--- src/rtl/ppu_video_pkg.sv ---
// Shared video constants, colour type, lock states and the 2C02 master palette
// for the PPU -> VGA scan doubler.
package ppu_video_pkg;

    localparam logic [9:0] H_ACTIVE  = 10'd640;
    localparam logic [9:0] H_FRONT   = 10'd16;
    localparam logic [9:0] H_SYNC    = 10'd96;
    localparam logic [9:0] H_BACK    = 10'd48;
    localparam logic [9:0] V_ACTIVE  = 10'd480;
    localparam logic [9:0] V_FRONT   = 10'd10;
    localparam logic [9:0] V_SYNC    = 10'd2;
    localparam logic [9:0] V_BACK    = 10'd33;
    localparam logic [9:0] SRC_WIDTH = 10'd256;
    localparam logic [9:0] H_BORDER  = 10'd64;

    localparam logic [9:0] H_TOTAL  = H_ACTIVE + H_FRONT + H_SYNC + H_BACK;
    localparam logic [9:0] V_TOTAL  = V_ACTIVE + V_FRONT + V_SYNC + V_BACK;
    localparam logic [9:0] HS_START = H_ACTIVE + H_FRONT;
    localparam logic [9:0] HS_END   = HS_START + H_SYNC - 10'd1;
    localparam logic [9:0] VS_START = V_ACTIVE + V_FRONT;
    localparam logic [9:0] VS_END   = VS_START + V_SYNC - 10'd1;
    // Last dot of the doubled image: every source pixel covers two dots.
    localparam logic [9:0] IMG_END  = H_BORDER + SRC_WIDTH + SRC_WIDTH - 10'd1;

    typedef struct packed {
        logic [7:0] r;
        logic [7:0] g;
        logic [7:0] b;
    } rgb24_t;

    typedef enum logic {
        UNLOCKED = 1'b0,
        LOCKED   = 1'b1
    } lock_state_t;

    localparam rgb24_t PALETTE [64] = '{
        24'h7C7C7C, 24'h0000FC, 24'h0000BC, 24'h4428BC, 24'h940084, 24'hA80020, 24'hA81000, 24'h881400,
        24'h503000, 24'h007800, 24'h006800, 24'h005800, 24'h004058, 24'h000000, 24'h000000, 24'h000000,
        24'hBCBCBC, 24'h0078F8, 24'h0058F8, 24'h6844FC, 24'hD800CC, 24'hE40058, 24'hF83800, 24'hE45C10,
        24'hAC7C00, 24'h00B800, 24'h00A800, 24'h00A844, 24'h008888, 24'h000000, 24'h000000, 24'h000000,
        24'hF8F8F8, 24'h3CBCFC, 24'h6888FC, 24'h9878F8, 24'hF878F8, 24'hF85898, 24'hF87858, 24'hFCA044,
        24'hF8B800, 24'hB8F818, 24'h58D854, 24'h58F898, 24'h00E8D8, 24'h787878, 24'h000000, 24'h000000,
        24'hFFFFFF, 24'hA4E4FC, 24'hB8B8F8, 24'hD8B8F8, 24'hF8B8F8, 24'hF8A4C0, 24'hF0D0B0, 24'hFCE0A8,
        24'hF8D878, 24'hD8F878, 24'hB8F8B8, 24'hB8F8D8, 24'h00FCFC, 24'hF8D8F8, 24'h000000, 24'h000000
    };

    function automatic rgb24_t half_intensity(input rgb24_t c);
        return {1'b0, c.r[7:1], 1'b0, c.g[7:1], 1'b0, c.b[7:1]};
    endfunction

endpackage

--- src/rtl/ppu_vga_scan_doubler_if.sv ---
// PPU pixel write bus feeding the scan doubler; the PPU is master.
interface ppu_vga_scan_doubler_if;

    logic       pixelValid;
    logic [5:0] pixelIndex;
    logic [7:0] srcX;
    logic       srcLine;
    logic       frameSync;

    modport master (
        output pixelValid, pixelIndex, srcX, srcLine, frameSync
    );

    modport slave (
        input pixelValid, pixelIndex, srcX, srcLine, frameSync
    );

endinterface

--- src/rtl/ppu_line_buffer.sv ---
// Dual-bank 2x256x6 line store: one write port, one registered read port.
// Unreset contents so it maps onto block RAM.
module ppu_line_buffer (
    input  logic       clock,
    input  logic       wrEn,
    input  logic       wrBank,
    input  logic [7:0] wrAddr,
    input  logic [5:0] wrData,
    input  logic       rdEn,
    input  logic       rdBank,
    input  logic [7:0] rdAddr,
    output logic [5:0] rdData
);

    logic [5:0] mem [512];

    always_ff @(posedge clock) begin
        if (wrEn) begin
            mem[{wrBank, wrAddr}] <= wrData;
        end
        if (rdEn) begin
            rdData <= mem[{rdBank, rdAddr}];
        end
    end

endmodule

--- src/rtl/ppu_vga_scan_doubler.sv ---
// Replays each 256-pixel PPU line twice, pixel-doubled, as 640x480 VGA with
// palette lookup. Optional macro SCANLINE_DIM_EN halves intensity on odd lines.
module ppu_vga_scan_doubler
    import ppu_video_pkg::*;
(
    input  logic                      clock,
    input  logic                      reset,
    ppu_vga_scan_doubler_if.slave     pix,
    input  logic                      vgaStrobe,
    output logic [7:0]                red,
    output logic [7:0]                green,
    output logic [7:0]                blue,
    output logic                      hsync,
    output logic                      vsync,
    output logic                      blank,
    output logic                      locked,
    output logic                      syncSlip
);

    lock_state_t state, stateNext;
    logic        slipNext;
    logic [9:0]  hCount, vCount;
    logic        atOrigin;
    logic        rdBank;

    assign atOrigin = (hCount == '0) && (vCount == '0);
    assign locked   = (state == LOCKED);

    always_comb begin
        stateNext = state;
        slipNext  = 1'b0;
        case (state)
            UNLOCKED: if (pix.frameSync) stateNext = LOCKED;
            LOCKED:   if (pix.frameSync && !atOrigin) slipNext = 1'b1;
        endcase
    end

    always_ff @(posedge clock) begin
        if (reset) begin
            state    <= UNLOCKED;
            syncSlip <= 1'b0;
        end else begin
            state    <= stateNext;
            syncSlip <= slipNext;
        end
    end

    // frameSync realigns in any state and takes priority over a dot advance.
    always_ff @(posedge clock) begin
        if (reset || pix.frameSync) begin
            hCount <= '0;
            vCount <= '0;
        end else if (vgaStrobe) begin
            if (hCount == H_TOTAL - 10'd1) begin
                hCount <= '0;
                vCount <= (vCount == V_TOTAL - 10'd1) ? '0 : vCount + 10'd1;
            end else begin
                hCount <= hCount + 10'd1;
            end
        end
    end

    // The bank opposite the PPU's is captured once per VGA line pair.
    always_ff @(posedge clock) begin
        if (reset) begin
            rdBank <= 1'b0;
        end else if (vgaStrobe && hCount == '0 && !vCount[0]) begin
            rdBank <= ~pix.srcLine;
        end
    end

    logic [9:0] hOff;
    logic [7:0] rdAddr;
    logic       inWindow;
    logic [5:0] rdData;

    assign hOff     = hCount - H_BORDER;
    assign rdAddr   = hOff[8:1];
    assign inWindow = (vCount < V_ACTIVE) && (hCount >= H_BORDER) && (hCount <= IMG_END);

    ppu_line_buffer u_line_buffer (
        .clock  (clock),
        .wrEn   (pix.pixelValid),
        .wrBank (pix.srcLine),
        .wrAddr (pix.srcX),
        .wrData (pix.pixelIndex),
        .rdEn   (vgaStrobe),
        .rdBank (rdBank),
        .rdAddr (rdAddr),
        .rdData (rdData)
    );

    logic unusedBits;
    assign unusedBits = ^{rdData[4], hOff[9], hOff[0]};

    logic winS1, hsS1, vsS1, blankS1;
`ifdef SCANLINE_DIM_EN
    logic oddS1;
`endif

    always_ff @(posedge clock) begin
        if (reset) begin
            winS1   <= 1'b0;
            hsS1    <= 1'b1;
            vsS1    <= 1'b1;
            blankS1 <= 1'b1;
`ifdef SCANLINE_DIM_EN
            oddS1   <= 1'b0;
`endif
        end else if (vgaStrobe) begin
            winS1   <= inWindow;
            hsS1    <= !((hCount >= HS_START) && (hCount <= HS_END));
            vsS1    <= !((vCount >= VS_START) && (vCount <= VS_END));
            blankS1 <= !((hCount < H_ACTIVE) && (vCount < V_ACTIVE));
`ifdef SCANLINE_DIM_EN
            oddS1   <= vCount[0];
`endif
        end
    end

    rgb24_t pixel;

    always_comb begin
        pixel = '0;
        if (winS1 && rdData[5] && state == LOCKED) begin
            pixel = PALETTE[{2'b00, rdData[3:0]}];
        end
`ifdef SCANLINE_DIM_EN
        if (oddS1) begin
            pixel = half_intensity(pixel);
        end
`endif
    end

    always_ff @(posedge clock) begin
        if (reset) begin
            red   <= '0;
            green <= '0;
            blue  <= '0;
            hsync <= 1'b1;
            vsync <= 1'b1;
            blank <= 1'b1;
        end else if (vgaStrobe) begin
            red   <= pixel.r;
            green <= pixel.g;
            blue  <= pixel.b;
            hsync <= hsS1;
            vsync <= vsS1;
            blank <= blankS1;
        end
    end

endmodule

--- src/flat_wrapper.sv ---
// flat-port wrapper written by rule: the top's interface ports become plain ports
module ppu_vga_scan_doubler_flat import ppu_video_pkg::*;
  (clock, reset, vgaStrobe, red, green, blue, hsync, vsync, blank, locked, syncSlip, pix_pixelValid, pix_pixelIndex, pix_srcX, pix_srcLine, pix_frameSync);
  ppu_vga_scan_doubler_if pix_i ();
  input  logic clock;
  input  logic reset;
  input  logic vgaStrobe;
  output logic [7:0] red;
  output logic [7:0] green;
  output logic [7:0] blue;
  output logic hsync;
  output logic vsync;
  output logic blank;
  output logic locked;
  output logic syncSlip;
  input wire logic [$bits(pix_i.pixelValid)-1:0] pix_pixelValid;
  input wire logic [$bits(pix_i.pixelIndex)-1:0] pix_pixelIndex;
  input wire logic [$bits(pix_i.srcX)-1:0] pix_srcX;
  input wire logic [$bits(pix_i.srcLine)-1:0] pix_srcLine;
  input wire logic [$bits(pix_i.frameSync)-1:0] pix_frameSync;
  assign pix_i.pixelValid = pix_pixelValid;
  assign pix_i.pixelIndex = pix_pixelIndex;
  assign pix_i.srcX = pix_srcX;
  assign pix_i.srcLine = pix_srcLine;
  assign pix_i.frameSync = pix_frameSync;
  ppu_vga_scan_doubler u_core (.clock(clock), .reset(reset), .pix(pix_i), .vgaStrobe(vgaStrobe), .red(red), .green(green), .blue(blue), .hsync(hsync), .vsync(vsync), .blank(blank), .locked(locked), .syncSlip(syncSlip));
endmodule
--- config.mk ---
export PLATFORM = ihp-sg13g2
export DESIGN_NAME = ppu_vga_scan_doubler_flat
export DESIGN_NICKNAME = d
export VERILOG_FILES = /design/src/rtl/ppu_video_pkg.sv /design/src/rtl/ppu_vga_scan_doubler_if.sv /design/src/rtl/ppu_line_buffer.sv /design/src/rtl/ppu_vga_scan_doubler.sv /design/src/flat_wrapper.sv
export SDC_FILE = /design/constraint.sdc
export NUM_CORES = 2
export LEC_CHECK = 0
export BUFFER_PORTS_ARGS = -buffer_cell sg13g2_buf_2
export CAP_MARGIN = 10
export CORE_UTILIZATION = 50
export CTS_CLUSTER_DIAMETER = 40
export DETAILED_ROUTE_END_ITERATION = 6
export PLACE_DENSITY_LB_ADDON = 0.15
export SYNTH_ARGS = -nofsm -noshare
export SYNTH_HDL_FRONTEND = slang
export SYNTH_HIERARCHICAL = 1
export SYNTH_SLANG_ARGS = --single-unit
--- constraint.sdc ---
create_clock -name clock -period 4.7 [get_ports clock]
set_input_delay 0.94 -clock clock [delete_from_list [all_inputs] [get_ports clock]]
set_output_delay 0.94 -clock clock [all_outputs]
set_load 0.05 [all_outputs]
Yosys cells after proc, flatten, opt, wreduce, memory -nomap -nowiden
Memory sizes are Yosys's and may differ from the RTL's. A register that Yosys moved wholly into a read port is not among the register bits.
Index checks and enable logic that the tools add are counted.

word-level totals
  register bits = 54
  RAM bits = 3072
  ROM bits = 1536
  bits of input ports = 20
  output and inout port bits = 29
  logic and storage cells = 65
  memories = 2

memories
  name                      words  bits a word  read ports  clocked after memory_dff  write ports  RTL line                     source
  u_core.u_line_buffer.mem  512    6            1           1                         1            ppu_line_buffer.sv:15        logic [5:0] mem [512];
  (name not given)          64     24           1           0                         0            ppu_vga_scan_doubler.sv:126  pixel = PALETTE[{2'b00, rdData[3:0]}];

operators by class
  add/subtract/negate cells = 3
  magnitude comparators = 9
  equality and inequality tests = 2
  multiplexer cells = 10
  bitwise logic cells = 3
  reductions and logical operators = 21

operator list
  operator                                                                            count
  24-bit 2-to-1 mux                                                                   3
  10-bit by 1-bit adder with 10-bit output (second input constant)                    2
  10-bit equality test (second input constant)                                        2
  10-bit less-or-equal comparator (second input constant)                             2
  10-bit logical NOT                                                                  2
  10-bit 2-to-1 mux                                                                   2
  1-bit logical AND                                                                   11
  10-bit >= comparator (second input constant)                                        1
  10-bit by 7-bit >= comparator with 1-bit output (second input constant)             1
  10-bit by 9-bit >= comparator with 1-bit output (second input constant)             1
  10-bit by 9-bit less-or-equal comparator with 1-bit output (second input constant)  1
  10-bit less-than comparator (second input constant)                                 1
  10-bit by 9-bit less-than comparator with 1-bit output (second input constant)      1
  9-bit by 7-bit subtractor with 9-bit output (second input constant)                 1
  7-bit >= comparator (second input constant)                                         1
  4-bit NOT with 7-bit output                                                         1
  1-bit logical NOT                                                                   5
  1-bit 2-to-1 mux                                                                    5
  1-bit NOT                                                                           2
  2-bit AND reduction                                                                 1
  2-bit OR reduction                                                                  1
  1-bit logical OR                                                                    1

Logic depth before layout (Yosys ltp)
  word-level depth = 5
  depth in mapped cells = 13
  depth with buffers taken out = 10

Hierarchy
The synthesis kept the hierarchy.

modules (own cells, without submodules)
  module                instances  cells each  area an instance (um2)
  ppu_line_buffer       1          9926        268155.7
  ppu_vga_scan_doubler  1          281         4519.2

Worst setup path before layout
No wires, ideal clock.

  kind = input -> register
  from = input pix_pixelValid
  to = memory u_core.u_line_buffer.mem[9][0]
  library setup time = 122 ps
  arrival time = 1852 ps
  required time = 4578 ps
  path slack = 2726 ps
  stages = 10
  cell sequence = buf_2 nor2b_2 and2_1 buf_2 nand2_1 buf_2 buf_4 nor2_1 buf_2 mux2_1

between the ends
  cells in the longest elaborated chain, start to end = 2

RTL lines
  element                                 RTL line               source
  start, declared                         flat_wrapper.sv:16     input wire logic [$bits(pix_i.pixelValid)-1:0] pix_pixelValid;
  1-bit 2-to-1 mux                        ppu_line_buffer.sv:18  if (wrEn) begin
  1-bit 2-to-1 mux (implied by the code)  ppu_line_buffer.sv:19  mem[{wrBank, wrAddr}] <= wrData;
  end, declared                           ppu_line_buffer.sv:15

Every way passes these cells.

Worst setup path after layout
  from = register u_core.hCount[6]
  to = register u_core.u_line_buffer.rdData[3] (read register of u_core.u_line_buffer.mem)

between the ends
  cells in the longest elaborated chain, start to end = 1

RTL lines
  element                                      RTL line                    source
  start, declared                              ppu_vga_scan_doubler.sv:22  logic [9:0] hCount, vCount;
  start signal, assigned                       ppu_vga_scan_doubler.sv:58  hCount <= hCount + 10'd1;
  9-bit by 7-bit subtractor with 9-bit output  ppu_vga_scan_doubler.sv:77  assign hOff = hCount - H_BORDER;
  named net u_core.hOff[6]                     ppu_vga_scan_doubler.sv:72  logic [9:0] hOff;
  end, declared                                ppu_line_buffer.sv:12       output logic [5:0] rdData

The timed path passes the listed nets, and every way through them passes these cells.
A chain may end at the register's enable or synchronous reset.

==> results.md <==
- Status: finished with violations
- Failing checks: fanout limit
- Worst Setup Path Type: reg -> reg
- Cells after Synth: 8861
- Dpl hpwl: 386000 um
- Overflow after GRT: 0
- Slew headroom: 0.484
- Initial antenna violation count: 15
- Crit path time final: 3600 ps
- Max-fanout violation count: 1
- Final worst slack: 1100 ps
- H-tree depth: 7
- Req. time, crit path: 5090 ps
- CTS tree: done
- Tcrit/Tclk final: 0.767
- TritonCTS Sinks: 2611
- Residual DRC: 0
- Routability Congestion: 0.503
- Final Max Tran Viols: 0
- CORE AREA: 0.460 sq mm
- N_diodes: 0
- Clock skew: 23.3 ps
- Post-synthesis cell area: 0.231 sq mm
- Die height: 715 um
- Syn_area_per_cell: 26.1 sq um
- Setup Buffers After CTS: 0
- Root buffer cell: buf_16
- Longest Clk Path Bufs: 4
- Total CTS buffers: 664
- Syn. warnings: 5
- Startpoint class of the critical path: flip-flop
- DR WL/cell: 41.9 um
- Post-Route WL: 514000 um
- Fin nets: 11900
- Max cap viols: 0
- IO Port Bufs: 40
- Placed cell area: 0.242 sq mm
- Area grow syn2layout: 20.6%
- DR pass1 iterations: 5
- Hold crit path type: reg -> reg
- Setup TNS Final: 0 ps
- Dpl ws: 1040 ps
- F_max: 277 MHz
- Power per cell area: 235 mW/mm^2
- Worst-margin pin slew: 1290 ps
- CTS Hold Bufs: 0
- Vias per cell: 6.20
- Lkg Pwr: 13500 nW
- DR iter-0 viols: 4354
- Endpoints failing hold: 0
- Critical Path End Type: flip-flop
- Worst skew pair latency: 500 ps
- First-pass GRT wire length: 727000 um
- TAP cells: 0
- Worst VDD drop: 0.0105 V
- Initial core utilization: 0.503
- Clk slew on worst S/H paths: 20 ps
- Die X: 715 um
- Cell area after layout: 0.279 sq mm
- Total die area: 0.511 sq mm
- Vias in the first global route: 81800
- Largest net degree at the start of global routing: 17
- Total track usage: 0.126
- Data arrival, critical path: 3990 ps
- Total number of vias: 76100
- I/O Pins: 49
- Reg-to-reg setup timing slack: 1100 ps
- Share of cells above drive strength 1: 0.0895
- Antenna viol nets, final: 0
- FP Rows: 179
- Unrepaired setup endpoints after global routing: no
- Peak fanout along the critical path: 8
- Final setup viols: 0
- Post_cts resized: 0
==> placed cells by master, fill, tap and decap left out, drive strengths merged, types with 29 or more instances in the layout <==
cell type,n
a21oi,94
a221oi,52
a22oi,54
and2,41
buf,1808
dfrbpq,2611
inv,289
mux2,2689
mux4,658
nand2,300
nand2b,133
nand3,56
nand4,29
nor2,505
nor2b,31
o21ai,160
tiehi,2611
==> sequential cells by signal (all words and copies together) (netlist names) <==
name	flops
u_core/locked	1
u_core/rdBank	1
u_core/vCount	10
u_core/u_line_buffer/rdData	5
u_core/blankS1	1
u_core/vsync	1
u_core/hCount	10
u_core/syncSlip	1
u_core/vsS1	1
u_core/green	5
u_core/hsync	1
u_core/red	6
u_core/hsS1	1
u_core/winS1	1
u_core/blank	1
u_core/blue	5
u_core/u_line_buffer/mem	2560
==> worst paths after layout <==
check	from	endpoint	cells after the start
setup / recovery	u_core/hCount[6]	u_core/u_line_buffer/rdData[3]	9
hold / removal	u_core/green[6]	u_core/green[6]	2
hold reg to reg	u_core/green[6]	u_core/green[6]	2
setup reg to reg	u_core/hCount[6]	u_core/u_line_buffer/rdData[3]	9
==> metal layers <==
layer,routed length (um),share of wire,global-route usage,vias to the layer above
Metal5,2260,0.0044,0.00156,-
Metal4,14000,0.027,0.00372,88
Metal2,260000,0.51,0.292,36300
Metal3,238000,0.46,0.213,1468
Metal1,-,-,-,38300
==> layout make-up <==
cell class	instances	area, sq um
Inverter	22	131
Tie cell	2618	19000
Multi-Input combinational cell	4936	87700
Clock inverter	267	1880
Fill cell	21100	181000
Sequential cell	2611	128000
Clock buffer	795	34500
Timing Repair Buffer	1013	7710
==> through the flow <==
step | hold slack (ps) | std cells | power, mW | utilization
5_1_grt | 319 | 12300 | 66.7 | 0.607
6_report | 307 | 12300 | 65.5 | 0.607
4_1_cts | 309 | 12300 | 65.5 | 0.607
3_3_place_gp | 296 | 11200 | 32.6 | 0.527
3_5_place_dp | 301 | 11200 | 32.7 | 0.527
2_1_floorplan | 278 | 11500 | 32.3 | -
==> power by group <==
group / internal [mW] / switching [mW] / total, mW
combinational: 0.534 / 0.849 / 1.38
clock: 23.7 / 9.27 / 33.0
sequential: 30.9 / 0.209 / 31.1
total: 55.2 / 10.3 / 65.5
==> critical path, cell delays in order (launching register included) <==
cell and delay, ps:
dfrbpq_1 230, inv_1 290, inv_2 350, nor2_1 1050, nand3_1 480, o21ai_1 310, o21ai_1 350, o21ai_1 180
a221oi_1 70, or3_1 160
(Power assumes the default switching activity.)
